$ cat config.mk
export PLATFORM = asap7
export DESIGN_NAME = fir_filter_prog
export DESIGN_NICKNAME = d
export VERILOG_FILES = /design/src/rtl/fir_filter_prog.sv
export SDC_FILE = /design/constraint.sdc
export NUM_CORES = 1
export LEC_CHECK = 0
export ABC_AREA = 0
export BUFFER_PORTS_ARGS = -buffer_cell BUFx2_ASAP7_75t_R
export CORE_MARGIN = 0.5
export CORE_UTILIZATION = 30
export CORNER = WC
export DETAILED_ROUTE_END_ITERATION = 7
export PLACE_DENSITY = 0.45
export SLEW_MARGIN = 0
export SYNTH_ARGS = -nofsm -noshare
export SYNTH_HDL_FRONTEND = slang
export SYNTH_SLANG_ARGS = --single-unit
$ cat constraint.sdc
# times in ps, capacitances in fF
create_clock -name clk -period 2980 [get_ports clk]
set_input_delay 298 -clock clk [delete_from_list [all_inputs] [get_ports clk]]
set_output_delay 298 -clock clk [all_outputs]
set_load 0.5 [all_outputs]
$ cat src/rtl/fir_filter_prog.sv
// Pipelined signed FIR filter with run-time programmable coefficients.
// Stages: delay line (edge A), products (edge B), sum/round/saturate (edge C).

module fir_filter_prog #(
  parameter int N_TAPS     = 4,
  parameter int DATA_WIDTH = 8,
  parameter int COEF_WIDTH = 8,
  parameter int OUT_WIDTH  = 16,
  parameter int SHIFT      = 0
) (
  input  logic                                           clk,
  input  logic                                           rst,
  input  logic                                           clr,
  input  logic                                           coef_we,
  input  logic [((N_TAPS > 1) ? $clog2(N_TAPS) : 1)-1:0] coef_addr,
  input  logic signed [COEF_WIDTH-1:0]                   coef_data,
  input  logic                                           in_valid,
  input  logic signed [DATA_WIDTH-1:0]                   x_in,
  output logic                                           out_valid,
  output logic signed [OUT_WIDTH-1:0]                    y_out,
  output logic                                           sat_flag
);

  localparam int ProdW = DATA_WIDTH + COEF_WIDTH;
  localparam int AccW  = ProdW + $clog2(N_TAPS);
  localparam int RndW  = AccW + 1;
  localparam int CmpW  = (RndW > OUT_WIDTH) ? RndW : OUT_WIDTH;
  localparam int RndSh = (SHIFT > 0) ? SHIFT - 1 : 0;

  localparam logic signed [RndW-1:0] RndInc = (SHIFT > 0) ? (RndW'(1) << RndSh) : '0;
  localparam logic signed [CmpW-1:0] MaxV =
      {{(CmpW - OUT_WIDTH + 1){1'b0}}, {(OUT_WIDTH - 1){1'b1}}};
  localparam logic signed [CmpW-1:0] MinV =
      {{(CmpW - OUT_WIDTH + 1){1'b1}}, {(OUT_WIDTH - 1){1'b0}}};

  logic signed [COEF_WIDTH-1:0] coef_q [N_TAPS];
  logic signed [COEF_WIDTH-1:0] coef_d [N_TAPS];
  logic signed [DATA_WIDTH-1:0] dly_q  [N_TAPS];
  logic signed [DATA_WIDTH-1:0] dly_d  [N_TAPS];
  logic signed [ProdW-1:0]      prod_q [N_TAPS];
  logic signed [ProdW-1:0]      prod_d [N_TAPS];

  logic                         vld_a_q, vld_a_d;
  logic                         vld_b_q, vld_b_d;
  logic                         out_valid_q, out_valid_d;
  logic                         sat_q, sat_d;
  logic signed [OUT_WIDTH-1:0]  y_q, y_d;

  logic signed [AccW-1:0]       acc;
  logic signed [RndW-1:0]       rnd;
  logic signed [CmpW-1:0]       res;
  logic signed [OUT_WIDTH-1:0]  y_sat;
  logic                         sat_hit;

  // Full-precision sum is wide enough that no tap combination can overflow it.
  always_comb begin
    acc = '0;
    for (int k = 0; k < N_TAPS; k++) begin
      acc = acc + AccW'(prod_q[k]);
    end
    rnd = RndW'(acc) + RndInc;
    res = CmpW'(rnd >>> SHIFT);
    sat_hit = 1'b0;
    y_sat   = res[OUT_WIDTH-1:0];
    if (res > MaxV) begin
      y_sat   = MaxV[OUT_WIDTH-1:0];
      sat_hit = 1'b1;
    end else if (res < MinV) begin
      y_sat   = MinV[OUT_WIDTH-1:0];
      sat_hit = 1'b1;
    end
  end

  always_comb begin
    coef_d      = coef_q;
    dly_d       = dly_q;
    prod_d      = prod_q;
    vld_a_d     = vld_a_q;
    vld_b_d     = vld_b_q;
    out_valid_d = out_valid_q;
    y_d         = y_q;
    sat_d       = sat_q;

    if (coef_we && (int'(coef_addr) < N_TAPS)) begin
      coef_d[coef_addr] = coef_data;
    end

    if (clr) begin
      // Flush datapath; y_out/sat_flag keep their last values.
      for (int k = 0; k < N_TAPS; k++) begin
        dly_d[k]  = '0;
        prod_d[k] = '0;
      end
      vld_a_d     = 1'b0;
      vld_b_d     = 1'b0;
      out_valid_d = 1'b0;
    end else begin
      if (in_valid) begin
        dly_d[0] = x_in;
        for (int k = 1; k < N_TAPS; k++) begin
          dly_d[k] = dly_q[k-1];
        end
      end
      vld_a_d = in_valid;
      for (int k = 0; k < N_TAPS; k++) begin
        prod_d[k] = ProdW'(dly_q[k]) * ProdW'(coef_q[k]);
      end
      vld_b_d     = vld_a_q;
      out_valid_d = vld_b_q;
      if (vld_b_q) begin
        y_d   = y_sat;
        sat_d = sat_hit;
      end
    end
  end

  always_ff @(posedge clk) begin
    if (rst) begin
      for (int k = 0; k < N_TAPS; k++) begin
        coef_q[k] <= COEF_WIDTH'(1);
        dly_q[k]  <= '0;
        prod_q[k] <= '0;
      end
      vld_a_q     <= 1'b0;
      vld_b_q     <= 1'b0;
      out_valid_q <= 1'b0;
      y_q         <= '0;
      sat_q       <= 1'b0;
    end else begin
      coef_q      <= coef_d;
      dly_q       <= dly_d;
      prod_q      <= prod_d;
      vld_a_q     <= vld_a_d;
      vld_b_q     <= vld_b_d;
      out_valid_q <= out_valid_d;
      y_q         <= y_d;
      sat_q       <= sat_d;
    end
  end

  assign out_valid = out_valid_q;
  assign y_out     = y_q;
  assign sat_flag  = sat_q;

endmodule
## Word-level counts from Yosys, hierarchy flattened

Cells that the tools add are included.
W data, S select, Z words.

- Register bits: 148
- Bits of input ports: 23
- Word-level logic and storage cells: 40

- $add $sub $neg: 3
- Multipliers: 4
- $lt $le $gt $ge: 4
- Multiplexer cells: 7
- Bitwise logic cells: 2
- Reductions and logical operators: 3

Operator list:

| kind | number |
|---|---|
| $mul A8 B8 Y16 | 4 |
| $bwmux W32 | 1 |
| $mux W16 | 2 |
| $add A17 B16 Y18 | 1 |
| $add A18 B16 Y18 | 1 |
| $gt A18 B16 Y1 const B | 1 |
| $lt A18 B16 Y1 const B | 1 |
| $add A16 B16 Y17 | 1 |
| $demux W8 S2 | 1 |
| $mux W8 | 1 |
| $ge A3 B3 Y1 const B | 1 |
| $lt A3 B1 Y1 const B | 1 |
| $not A2 Y3 | 1 |
| $mux W1 | 2 |
| $reduce_and A2 Y1 | 1 |
| $reduce_or A2 Y1 | 1 |
| $logic_and A1 B1 Y1 | 1 |
| $not A1 Y1 | 1 |

## Depth between registers and ports, before layout

Gate-level depths: netlist of the first run.

- Word-level depth: 6
- Depth in mapped cells: 22
- Mapped depth without buffers: 21

## Worst setup path after synthesis of the first run

No wires, ideal clock.

- Path type: reg-to-reg
- Start: reg coef_q[8] in the netlist's numbering
- End: reg prod_q[30] in the netlist's numbering
- Library setup time: 30.0 ps
- Arrival time: 1,059.0 ps
- Slack: 1,891.1 ps
- Cell stages (with the launch flop): 22
- Path buffers: 1
- Clock period less this slack: 1,088.9 ps
- Cell sequence: DFFHQNx1 > BUFx2 > OR3x1 > NOR2x1 > FAx1 > XOR2x2 > FAx1 > NOR2x1 > FAx1 > INVx1 > FAx1 > INVx1 > FAx1 > MAJx2 > MAJx2 > MAJx2 > MAJx2 > MAJx2 > MAJx2 > INVx1 > OR4x1 > NAND2x1

- Longest elaborated chain between the ends: 1

Ends and longest elaborated chain:

| item | line | source |
|---|---|---|
| from (decl) | 36 | `logic signed [COEF_WIDTH-1:0] coef_q [N_TAPS];` |
| from (signal assigned) | 130 | `coef_q <= coef_d;` |
| $mul A8 B8 Y16 | 106 | `prod_d[k] = ProdW'(dly_q[k]) * ProdW'(coef_q[k]);` |
| to (signal assigned) | 132 | `prod_q <= prod_d;` |
| to (decl) | 40 | `logic signed [ProdW-1:0] prod_q [N_TAPS];` |

No other way between the ends.
A chain may end at the register's enable or synchronous reset.

## Worst setup path in the final report of the first run

- Start: reg dly_q[28] in the netlist's numbering
- End: reg prod_q[62] in the netlist's numbering

- Longest elaborated chain between the ends: 1

Ends and longest elaborated chain:

| item | line | source |
|---|---|---|
| from (decl) | 38 | `logic signed [DATA_WIDTH-1:0] dly_q [N_TAPS];` |
| from (signal assigned) | 131 | `dly_q <= dly_d;` |
| $mul A8 B8 Y16 | 106 |  |

No other way between the ends.

==> parameters.txt, run 1 <==
Parameter                              Value

STA
  Slew Limit Headroom    0.243
  Setup repair after global routing missed its margin    false
  Setup Viol. Count Final    0
  Final critical-path share of the clock period    0.394
  Final Max Tran Viols    0
  Smallest setup slack after layout    1806 ps
  Setup TNS    0 ps
  Worst Tran Pin Value    242 ps
  Endpoints failing hold    0
  Minimum clock period after layout    1174 ps
  Fin Clk Skew    9.81 ps
  Highest clock rate    852 MHz

Clock network
  Depth of the CTS H-tree    4
  Clock Tree Root    BUFx8_ASAP7_75t_R
  TritonCTS sink count    148
  Post-CTS setup buffers    0
  PostCTS Resize Cnt    0
  Clock Latency Late Sink    119 ps
  Number of CTS-inserted buffers    17
  CTS tree    done
  Number of buffers on the longest clock path    2
  Number of buffers inserted for hold repair after clock tree synthesis    0
  Clock transition at the registers of the reported paths    21 ps

Drt
  Wire length the detailed router placed on M2    2130 um
  DR WL/cell    2.14 um
  M3 layer wire length in the routed design    2240 um
  DRT Pass-1 Iters    4
  Post-route ant nets    0
  Total length of routed M4 wires    221 um
  First DRT Iteration DRCs    353
  Final wirelength    4640 um
  Via total after detailed routing    14051
  Remaining design rule violation count    0
  Mean number of vias per cell    6.49

Flow run
  Max-Cap Viols    0

Pwr
  Clock power share    0.412
  Static power due to leakage    3.12 uW
  Cell internal power dissipation    108 uW
  IR Drop Worst-Case VDD    520 uV
  Power spent charging and discharging nets    46.2 uW
  Switching portion of total power    0.294
  Relative contribution of sequential cells to total power    0.339
  Pwr per Cell Area    648 nW/um2
  Logic gate share of total power    0.249

GRT
  GRT overflow    0
  Layer with the highest usage    M2
  Overall Global Routing Usage    0.0705
  GR Util M4    0.0137
  M2 Usage GRT    0.183
  Number of global-route vias before repair    13429
  Global-route wire length before repair    7370 um
  Maximum number of pins on one net before global-route repair    79
  M3 track demand over resource in global routing    0.136

Critical path
  Highest-delay cell along the critical path    DFFHQNx1_ASAP7_75t_R
  Cell Chain, Critical Path    NOR2x1 -> FAx1 -> INVx1 -> FAx1 -> INVx1 -> FAx1 -> INVx1 -> FAx1 -> OA211x2 -> AO21x1 -> OR2x2 -> MAJx2 -> MAJx2 -> MAJx2 -> MAJx2 -> XOR2x2 -> AND2x2
  Required @ worst endpoint    3075 ps
  Biggest cell delay along the critical path    159 ps
  Start-to-end type of the worst setup path    reg -> reg
  Buffers and inverters on the worst path    3
  Setup slack on the worst flop-to-flop path    1806 ps
  Largest driver fanout on the critical path    12
  CP Capture Type    flop
  Cell type group with the largest total delay on the critical path    adder cells
  Crit start category    flop
  Data arrival at the endpoint of the critical path    1269 ps

Layout
  Utilization after layout    0.312
  # nets final    2133
  Ratio of cells with drive above 1 in the final layout    0.369
  Area overhead of the layout relative to synthesis    2.94%
  Ant diodes    0

Synthesis
  Synth area leaders    FAx1_ASAP7_75t_R 19%, DFFHQNx1_ASAP7_75t_R 18%, NOR2x1_ASAP7_75t_R 8.1%, XNOR2x2_ASAP7_75t_R 7.8%, INVx1_ASAP7_75t_R 7.3%
  Fraction of registers with async set/reset    0
  Cells after Synth    2001
  Main flop type after synthesis    DFFHQNx1_ASAP7_75t_R
  Flop and latch count out of synthesis    148
  Count of yosys warnings during synthesis    1
  Synth cell types    45
  Cell area after synthesis    236 um2
  Post-synth top area cell    FAx1_ASAP7_75t_R
  Area share of the leading cell type in the synthesized netlist    0.186
  Syn_nets    2239
  Sequential-to-total area share from yosys stat    0.183
  Synthesized area divided by synthesized cell count    0.118 um2

Floorplanning
  Total I/O pin count    41
  Core Region    778 um2
  Area of the die    844 um2
  Initial Utilization    0.304
  Number of rows in the core area    103
  Vertical die dimension    29.1 um
  Die width    29.1 um

Hold path
  Type of the worst min-delay path    reg -> reg

Placed design
  Final HPWL from detailed placement    3740 um
  Number of port buffers    40
  DP Worst Slack    1811 ps
  Last weighted congestion value of the routability-driven placer    0.546

Run status
  Outcome    finished, final reports clean
-- per-layer routing --
| metal | share of wire | vias to the layer above |
|---|---|---|
| M7 | 0 | - |
| M6 | 0 | 0 |
| M5 | 0.0099 | 0 |
| M4 | 0.048 | 37 |
| M3 | 0.48 | 451 |
| M2 | 0.46 | 8210 |
| M1 | - | 5353 |
-- metrics by stage --
stage	hold slack [ps]	total power (uW)	area, um2	cells
after floorplan	71.7	91.6	236	2001
after global placement	72.7	94.2	234	2134
after detailed placement	73.1	94.5	234	2134
after CTS	73.4	159	243	2166
after global routing	76.6	163	243	2166
final	72.1	157	243	2166
-- cells in the final DEF, fill, tap and decap left out, types with 6 or more instances in the layout --
cell type / n
AND2x2_ASAP7_75t_R: 90
AND3x1_ASAP7_75t_R: 11
AO21x1_ASAP7_75t_R: 27
BUFx16f_ASAP7_75t_R: 16
BUFx2_ASAP7_75t_R: 44
DFFHQNx1_ASAP7_75t_R: 148
FAx1_ASAP7_75t_R: 215
INVx1_ASAP7_75t_R: 392
MAJx2_ASAP7_75t_R: 77
NAND2x1_ASAP7_75t_R: 89
NOR2x1_ASAP7_75t_R: 219
OA211x2_ASAP7_75t_R: 89
OA21x2_ASAP7_75t_R: 65
OA22x2_ASAP7_75t_R: 6
OAI21x1_ASAP7_75t_R: 10
OR2x2_ASAP7_75t_R: 94
OR3x1_ASAP7_75t_R: 32
OR4x1_ASAP7_75t_R: 21
XNOR2x2_ASAP7_75t_R: 115
XOR2x2_ASAP7_75t_R: 77
-- state kept, by name, summed over array words and instances, names as in the netlist --
| register | count |
|---|---|
| dly_q | 32 |
| out_valid | 1 |
| vld_a_q | 1 |
| coef_q | 32 |
| y_out | 16 |
| sat_flag | 1 |
| vld_b_q | 1 |
| prod_q | 64 |
-- worst paths after layout --
path | end | cells after the start | from
max | prod_q[62] | 17 | dly_q[28]
min | vld_b_q | 1 | vld_a_q
max reg2reg | prod_q[62] | 17 | dly_q[28]
min reg2reg | vld_b_q | 1 | vld_a_q
-- power by group through the flow --
stage	Sequential, uW	Combinational, uW	Clock [uW]
floorplan	51.7	40.0	0
global placement	54.8	39.4	0
detailed placement	54.8	39.6	0
CTS	53.4	39.6	66.1
global route	53.6	41.4	68.0
finish	53.4	39.2	64.9
-- area by class of cell --
cell class                      count  area (um2)
Sequential cell                   148        43.2
Tap cell                          258        7.52
Fill cell                        3744         535
Inverter                          398        17.7
Clock inverter                     10        1.97
Clock buffer                       22        6.85
Timing Repair Buffer               45        3.32
Multi-Input combinational cell   1285         162
-- cells by family (layout without fill, tap and decap cells) --
kind of cell / Yosys count / count (layout) / synth area share
compound gates: 226 / 226 / 0.110
buf+inv: 568 / 475 / 0.129
simple gates: 570 / 570 / 0.216
xor+xnor: 197 / 197 / 0.134
flops: 148 / 148 / 0.183
fa+ha+maj: 292 / 292 / 0.229
-- Yosys cell counts, types with 2 or more instances --
library cell          instances
INVx1_ASAP7_75t_R           394
AOI21x1_ASAP7_75t_R           4
AND4x1_ASAP7_75t_R            3
XOR2x2_ASAP7_75t_R           77
AO22x1_ASAP7_75t_R            2
OAI22x1_ASAP7_75t_R           2
OA22x2_ASAP7_75t_R            6
XNOR2x1_ASAP7_75t_R           5
BUFx2_ASAP7_75t_R           163
NOR2x2_ASAP7_75t_R            2
AO21x1_ASAP7_75t_R           27
AND3x1_ASAP7_75t_R           11
OA21x2_ASAP7_75t_R           65
NOR3x1_ASAP7_75t_R            3
DFFHQNx1_ASAP7_75t_R        148
XNOR2x2_ASAP7_75t_R         115
AOI211x1_ASAP7_75t_R          4
MAJx2_ASAP7_75t_R            77
NAND3x1_ASAP7_75t_R           4
OAI21x1_ASAP7_75t_R          10
OR2x2_ASAP7_75t_R            94
NAND2x1_ASAP7_75t_R          89
OA221x2_ASAP7_75t_R           2
NOR2x1_ASAP7_75t_R          219
FAx1_ASAP7_75t_R            215
AO221x1_ASAP7_75t_R           4
BUFx3_ASAP7_75t_R             4
OA31x2_ASAP7_75t_R            2
OR4x1_ASAP7_75t_R            21
OR3x1_ASAP7_75t_R            32
AOI221x1_ASAP7_75t_R          2
OA211x2_ASAP7_75t_R          89
AND2x2_ASAP7_75t_R           90
AO32x1_ASAP7_75t_R            5
No activity file was read; power rests on OpenSTA's default activity.
==> run 2: changes to the inputs <==
--- a/config.mk
+++ b/config.mk
@@ -11,7 +11,7 @@
 export CORE_UTILIZATION = 30
 export CORNER = WC
 export DETAILED_ROUTE_END_ITERATION = 7
-export PLACE_DENSITY = 0.45
+export PLACE_DENSITY = 0.46
 export SLEW_MARGIN = 0
 export SYNTH_ARGS = -nofsm -noshare
 export SYNTH_HDL_FRONTEND = slang
==> constraint.sdc (replaced) <==
# times in ps, capacitances in fF
create_clock -name clk -period 1008 [get_ports clk]
set_input_delay 100.8 -clock clk [delete_from_list [all_inputs] [get_ports clk]]
set_output_delay 100.8 -clock clk [all_outputs]
set_load 0.5 [all_outputs]
==> run 2 against run 1 <==
The flow now finishes with violations (setup timing). Die area did not move. Flip-flop and latch count stayed put. Design area rose by 9.1%. Final cell count rose by 12%. Clock-buffer cell count up 3. Routed wire length increased by 1.9%. Fmax up 14%. Sequential power rose to 2.8 times the previous value. Sequential share of layout area shrank 1.5 points. Clock skew rose by 2.2 ps. Core utilization rose by 2.8 points. Combinational power rose to 3.4 times the previous value. Critical endpoint is now prod_q[30]. Highest routed layer unchanged.
==> parameters.txt, run 2 (synthesis results as in run 1) <==
Parameter                              Value

Run status
  Outcome    finished with violations
  Violated checks    setup timing

Clock network
  TritonCTS sink count    148 (unchanged)
  CTS tree    done
  Clock Tree Root    BUFx8_ASAP7_75t_R
  Clock transition at the registers of the reported paths    20 ps (about the same)
  Number of buffers on the longest clock path    2 (unchanged)
  Number of buffers inserted for hold repair after clock tree synthesis    0 (unchanged)
  Clock Latency Late Sink    121 ps (+3 ps)
  Depth of the CTS H-tree    4 (unchanged)
  Number of CTS-inserted buffers    17 (unchanged)

Floorplanning
  Die width    29.1 um (unchanged)
  Core Region    778 um2 (unchanged)
  Total I/O pin count    41 (unchanged)
  Area of the die    844 um2 (unchanged)
  Vertical die dimension    29.1 um (unchanged)
  Initial Utilization    0.304 (unchanged)
  Number of rows in the core area    103 (unchanged)

STA
  Endpoints failing hold    0 (unchanged)
  Smallest setup slack after layout    -21.1 ps (-1827 ps)
  Highest clock rate    972 MHz (+14%)
  Minimum clock period after layout    1029 ps (-145 ps)
  Setup TNS    -48.1 ps (-48.1 ps)
  Final critical-path share of the clock period    1.02 (+0.627)
  Setup Viol. Count Final    4 (+4)
  Worst Tran Pin Value    265 ps (+22.9 ps)
  Slew Limit Headroom    0.171 (-0.0715)
  Fin Clk Skew    12.0 ps (+2.23 ps)
  Final Max Tran Viols    0 (unchanged)
  Setup repair after global routing missed its margin    true

Critical path
  Cell Chain, Critical Path    OR4x1 -> INVx2 -> FAx1 -> XOR2x2 -> FAx1 -> NOR2x1 -> FAx1 -> INVx1 -> FAx1 -> INVx1 -> FAx1 -> MAJx2 -> MAJx2 -> MAJx2 -> MAJx2 -> MAJx2 -> MAJx2 -> INVx1 -> OR4x1 -> NAND2x1
  Start-to-end type of the worst setup path    reg -> reg
  Cell type group with the largest total delay on the critical path    adder cells
  Highest-delay cell along the critical path    DFFHQNx1_ASAP7_75t_R
  Largest driver fanout on the critical path    6 (-6)
  Buffers and inverters on the worst path    4 (+1)
  Biggest cell delay along the critical path    118 ps (-41 ps)
  Worst reg2reg path startpoint    dly_q[8]
  Required @ worst endpoint    1104 ps (-1971 ps)
  Setup slack on the worst flop-to-flop path    -21 ps (-1827 ps)
  Crit start category    flop
  Length in cells of the worst reg-to-reg path    20 (+3)
  CP Capture Type    flop
  Data arrival at the endpoint of the critical path    1125 ps (-145 ps)
  Endpoint of the worst register-to-register path    prod_q[30]
  Cell mode on critical path    MAJx2_ASAP7_75t_R

Layout
  Largest registers    prod_q x64, coef_q x32, dly_q x32
  Biggest register    prod_q
  Max reg flops    64 (unchanged)
  Ratio of cells with drive above 1 in the final layout    0.451 (+0.0821)
  Ant diodes    0 (unchanged)
  Area overhead of the layout relative to synthesis    12.3%
  Most common library cell in the layout ignoring fill and taps    INVx1_ASAP7_75t_R
  # nets final    2391 (+12%)
  Commonest cells after routing, fill and taps aside    386 x INVx1_ASAP7_75t_R, 241 x BUFx2_ASAP7_75t_R, 215 x FAx1_ASAP7_75t_R
  Utilization after layout    0.341 (+0.0283)

Flow run
  Max-Cap Viols    0 (unchanged)

Drt
  DR WL/cell    1.95 um (-8.9%)
  Mean number of vias per cell    6.26 (-3.5%)
  Via total after detailed routing    15179 (+8.0%)
  DRT Pass-1 Iters    3 (-1)
  Final wirelength    4730 um (+1.9%)
  Remaining design rule violation count    0 (unchanged)
  First DRT Iteration DRCs    339 (-4.0%)
  Post-route ant nets    0 (unchanged)

Pwr
  IR Drop Worst-Case VDD    1450 uV (+180%)
  Static power due to leakage    3.61 uW (+16%)
  Pwr per Cell Area    1830 nW/um2 (+180%)

Hold path
  Hold path startpoint    x_in[7]
  Type of the worst min-delay path    in -> reg
  Cell count of the worst hold path    2 (+1)
  Hold worst-path end    dly_q[31]

GRT
  Number of global-route vias before repair    14682 (+9.3%)
  Maximum number of pins on one net before global-route repair    72 (-8.9%)
  GRT overflow    0 (unchanged)
  Overall Global Routing Usage    0.0722 (+0.00163)
  Global-route wire length before repair    7630 um (+3.6%)

Placed design
  Final HPWL from detailed placement    3950 um (+5.7%)
  Number of port buffers    40 (unchanged)
  Last weighted congestion value of the routability-driven placer    0.561 (+2.8%)
[run 2: changes by cell type in the layout (fill, tap and decap cells not counted), moves of 6 or more]
cell and change:
INVx2_ASAP7_75t_R +6, INVx1_ASAP7_75t_R -6, BUFx3_ASAP7_75t_R +29, BUFx2_ASAP7_75t_R +197, BUFx6f_ASAP7_75t_R +32
[run 2: area by class of cell]
type / count / area (um2)
sequential: 148 / 43.2
clock inverter: 7 / 0.962
fill: 3759 / 513
clock buffer: 25 / 7.84
inverter: 398 / 17.8
timing repair buffer: 303 / 24.9
multi-input combinational: 1285 / 163
tap: 258 / 7.52
[run 2: how the worst max path moves through the flow]
stage / from / endpoint / slack [ps] / cells after the start
after global routing: coef_q[9] / prod_q[30] / -56 / 20
after detailed placement: coef_q[10] / prod_q[30] / -47 / 18
final: dly_q[8] / prod_q[30] / -21 / 20
after floorplan: coef_q[8] / prod_q[30] / -50 / 21
after global placement: coef_q[10] / prod_q[30] / -29 / 18
after CTS: coef_q[9] / prod_q[30] / -16 / 20
[run 2: where the power goes]
group	total (uW)	internal (uW)	leakage (uW)	switching (uW)
registers	150	145	0.389	4.72
logic	133	65.2	3.04	64.9
clock network	203	136	0.185	67.2
total	486	346	3.61	137
[run 2: through the flow]
stage / std cells / total power, uW / area [um2] / hold slack (ps) / setup WS, ps
final: 2424 / 486 / 265 / 33.1 / -21.1
after floorplan: 2001 / 266 / 237 / 71.7 / -50.3
after detailed placement: 2321 / 283 / 250 / 76.8 / -47.5
after CTS: 2394 / 488 / 262 / 25.7 / -16.2
after global placement: 2321 / 283 / 250 / 75.8 / -28.6
after global routing: 2424 / 502 / 265 / 24.6 / -55.5
[run 2: what timing repair did]
item                                    4_1_cts  5_1_grt
endpoints found under the setup margin       12       15
resized for setup                            10        6
pin swaps                                    22       53
cloned                                        0        0
setup buffers                                41       33
[run 2: worst register-to-register path, stage delays in order (launching register included)]
cell                  delay (ps)
DFFHQNx1_ASAP7_75t_R         118
OR4x1_ASAP7_75t_R             76
INVx2_ASAP7_75t_R             18
FAx1_ASAP7_75t_R              90
XOR2x2_ASAP7_75t_R            72
FAx1_ASAP7_75t_R              82
NOR2x1_ASAP7_75t_R            38
FAx1_ASAP7_75t_R              38
INVx1_ASAP7_75t_R             27
FAx1_ASAP7_75t_R              42
INVx1_ASAP7_75t_R             30
FAx1_ASAP7_75t_R              44
MAJx2_ASAP7_75t_R             50
MAJx2_ASAP7_75t_R             38
MAJx2_ASAP7_75t_R             37
MAJx2_ASAP7_75t_R             38
MAJx2_ASAP7_75t_R             37
MAJx2_ASAP7_75t_R             38
INVx1_ASAP7_75t_R             14
OR4x1_ASAP7_75t_R             62
NAND2x1_ASAP7_75t_R           19
[run 2: routing by layer]
layer,vias to the layer above,wire [um],GRT usage
M4,50,265,0.0172
M5,0,43,0.00989
M3,465,2360,0.145
M1,5862,-,-
M2,8802,2060,0.179
M7,-,0,0
M6,0,0,0
==> run 3: changes to the inputs <==
--- a/config.mk
+++ b/config.mk
@@ -11,7 +11,7 @@
 export CORE_UTILIZATION = 30
 export CORNER = WC
 export DETAILED_ROUTE_END_ITERATION = 7
-export PLACE_DENSITY = 0.46
+export PLACE_DENSITY = 0.51
 export SLEW_MARGIN = 0
 export SYNTH_ARGS = -nofsm -noshare
 export SYNTH_HDL_FRONTEND = slang
==> run 3 against run 2 <==
The flow still finishes with violations (setup timing). Design area grew 0.58%. Fmax rose by 1.2%. Critical path depth up 2. Largest power group unchanged.
==> parameters.txt, run 3 (synthesis results as in run 1) <==
Parameter                              Value

Pwr
  Static power due to leakage    3.61 uW (about the same)
  Sum of internal, switching and leakage power    474 uW (-2.5%)
  IR Drop Worst-Case VDD    1460 uV (+0.53%)
  Pwr per Cell Area    1780 nW/um2 (-3.1%)

Floorplanning
  Number of rows in the core area    103 (unchanged)
  Die width    29.1 um (unchanged)
  Total I/O pin count    41 (unchanged)
  Initial Utilization    0.304 (unchanged)
  Vertical die dimension    29.1 um (unchanged)
  Core Region    778 um2 (unchanged)
  Area of the die    844 um2 (unchanged)

Critical path
  Data arrival at the endpoint of the critical path    1111 ps (-13 ps)
  Setup slack on the worst flop-to-flop path    -9 ps (+12 ps)
  Crit start category    flop
  Endpoint of the worst register-to-register path    prod_q[30]
  Required @ worst endpoint    1102 ps (about the same)
  Largest driver fanout on the critical path    4 (-2)
  Worst reg2reg path startpoint    coef_q[10]
  Start-to-end type of the worst setup path    reg -> reg
  CP Capture Type    flop
  Length in cells of the worst reg-to-reg path    22 (+10%)

Placed design
  Cell area after placement    250 um2 (-0.26%)
  Final HPWL from detailed placement    3890 um (-1.7%)
  Number of port buffers    40 (unchanged)
  Last weighted congestion value of the routability-driven placer    0.567 (+1.1%)

Drt
  Total length of routed M4 wires    256 um (-3.4%)
  DRT Pass-1 Iters    4 (+1)
  Post-route ant nets    0 (unchanged)
  M3 layer wire length in the routed design    2300 um (-2.5%)
  DR WL/cell    1.89 um (-3.3%)
  Via total after detailed routing    15362 (+1.2%)
  First DRT Iteration DRCs    304 (-10%)
  Final wirelength    4620 um (-2.4%)
  Remaining design rule violation count    0 (unchanged)
  Wire length the detailed router placed on M2    2020 um (-2.1%)
  Mean number of vias per cell    6.28 (+0.21%)

Layout
  Final design area excluding fillers    267 um2 (+0.58%)
  # nets final    2416 (+1.0%)
  Area overhead of the layout relative to synthesis    12.9%
  Commonest cells after routing, fill and taps aside    388 x INVx1_ASAP7_75t_R, 252 x BUFx2_ASAP7_75t_R, 215 x FAx1_ASAP7_75t_R
  Max reg flops    64 (unchanged)
  Biggest register    prod_q
  Largest registers    prod_q x64, coef_q x32, dly_q x32
  Ant diodes    0 (unchanged)
  Utilization after layout    0.343 (+0.00197)
  Number of filler instances in the final layout    3724 (-0.93%)
  Ratio of cells with drive above 1 in the final layout    0.456 (+0.00465)
  Most common library cell in the layout ignoring fill and taps    INVx1_ASAP7_75t_R

Clock network
  Number of buffers on the longest clock path    2 (unchanged)
  TritonCTS sink count    148 (unchanged)
  Depth of the CTS H-tree    4 (unchanged)
  Clock transition at the registers of the reported paths    21 ps (about the same)
  CTS tree    done
  Clock Latency Late Sink    120 ps (about the same)
  Clock Tree Root    BUFx8_ASAP7_75t_R
  Number of CTS-inserted buffers    17 (unchanged)
  Number of buffers inserted for hold repair after clock tree synthesis    0 (unchanged)

Hold path
  Hold worst-path end    dly_q[27]
  Hold path startpoint    x_in[3]
  Cell count of the worst hold path    2 (unchanged)
  Type of the worst min-delay path    in -> reg

STA
  Final critical-path share of the clock period    1.01 (-0.0120)
  Highest clock rate    983 MHz (+1.2%)
  Worst Tran Pin Value    254 ps (-10.8 ps)
  Setup repair after global routing missed its margin    true
  Final Max Tran Viols    0 (unchanged)
  Fin Clk Skew    10.9 ps (-1.12 ps)
  Endpoints failing hold    0 (unchanged)
  Minimum clock period after layout    1017 ps (-12.1 ps)
  Slew Limit Headroom    0.205 (+0.0338)
  Setup Viol. Count Final    3 (-1)
  Smallest setup slack after layout    -8.97 ps (+12.1 ps)

Run status
  Violated checks    setup timing
  Outcome    finished with violations

GRT
  Global-route wire length before repair    7470 um (-2.0%)
  Maximum number of pins on one net before global-route repair    57 (-21%)
  Number of global-route vias before repair    14712 (+0.20%)
  Overall Global Routing Usage    0.0699 (-0.00230)
  GRT overflow    0 (unchanged)

Flow run
  Max-Cap Viols    0 (unchanged)
==> run 3: repair_timing <==
action	4_1_cts	5_1_grt
endpoints found under the hold margin	0	0
gates resized for setup	7	10
endpoints found under the setup margin	11	16
setup buffers	49	53
pin swaps	28	65
gates cloned	0	0
==> run 3: report_power, final <==
part	switching, uW	total, uW	leakage (uW)	internal, uW
registers	4.62	150	0.388	145
logic	65.2	134	3.05	66.0
clock network	70.2	190	0.169	120
==> run 3: cell type report <==
class / instances / area [um2] / area share
flip-flops and latches: 148 / 43.2 / 0.162
clock inverters: 10 / 2.19 / 0.00820
repair buffers: 328 / 26.3 / 0.0987
clock buffers: 21 / 6.74 / 0.0253
multi-input cells: 1285 / 163 / 0.611
inverters: 398 / 17.8 / 0.0667
well taps: 258 / 7.52 / 0.0282
==> run 3: metrics by stage <==
step                      hold slack [ps]  instances  TNS (ps)  worst slack (ps)
final                                33.4       2448     -9.40             -8.97
after global placement               72.2       2318      -152             -35.5
after detailed placement             72.1       2318      -207             -38.6
after CTS                            27.5       2398     -31.3             -13.0
after floorplan                      71.7       2001      -130             -50.3
after global routing                 25.9       2448      -219             -46.2
==> run 3: how the worst max path moves through the flow <==
stage | start | to | slack (ps)
after CTS | coef_q[10] | prod_q[30] | -13
after global routing | coef_q[9] | prod_q[30] | -46
after global placement | coef_q[7] | prod_q[14] | -36
final | coef_q[10] | prod_q[30] | -9
after floorplan | coef_q[8] | prod_q[30] | -50
after detailed placement | coef_q[2] | prod_q[14] | -39
==> run 3: worst max-delay path: stages, from the launching register on <==
cell,delay (ps)
DFFHQNx1_ASAP7_75t_R,92
BUFx6f_ASAP7_75t_R,39
OR4x1_ASAP7_75t_R,59
INVx1_ASAP7_75t_R,23
FAx1_ASAP7_75t_R,61
BUFx3_ASAP7_75t_R,37
XOR2x2_ASAP7_75t_R,53
FAx1_ASAP7_75t_R,82
NOR2x1_ASAP7_75t_R,38
FAx1_ASAP7_75t_R,37
INVx1_ASAP7_75t_R,27
FAx1_ASAP7_75t_R,42
INVx1_ASAP7_75t_R,30
FAx1_ASAP7_75t_R,43
MAJx2_ASAP7_75t_R,50
MAJx2_ASAP7_75t_R,37
MAJx2_ASAP7_75t_R,37
MAJx2_ASAP7_75t_R,38
MAJx2_ASAP7_75t_R,35
MAJx2_ASAP7_75t_R,37
INVx1_ASAP7_75t_R,14
OR4x1_ASAP7_75t_R,61
NAND2x1_ASAP7_75t_R,19
==> run 3: layer usage <==
metal / global-route usage / vias up / part of all wire
M1: - / 5908 / -
M2: 0.177 / 8931 / 0.44
M3: 0.139 / 480 / 0.50
M4: 0.0134 / 43 / 0.055
M5: 0.0103 / 0 / 0.0091
M6: 0 / 0 / 0
M7: 0 / - / 0
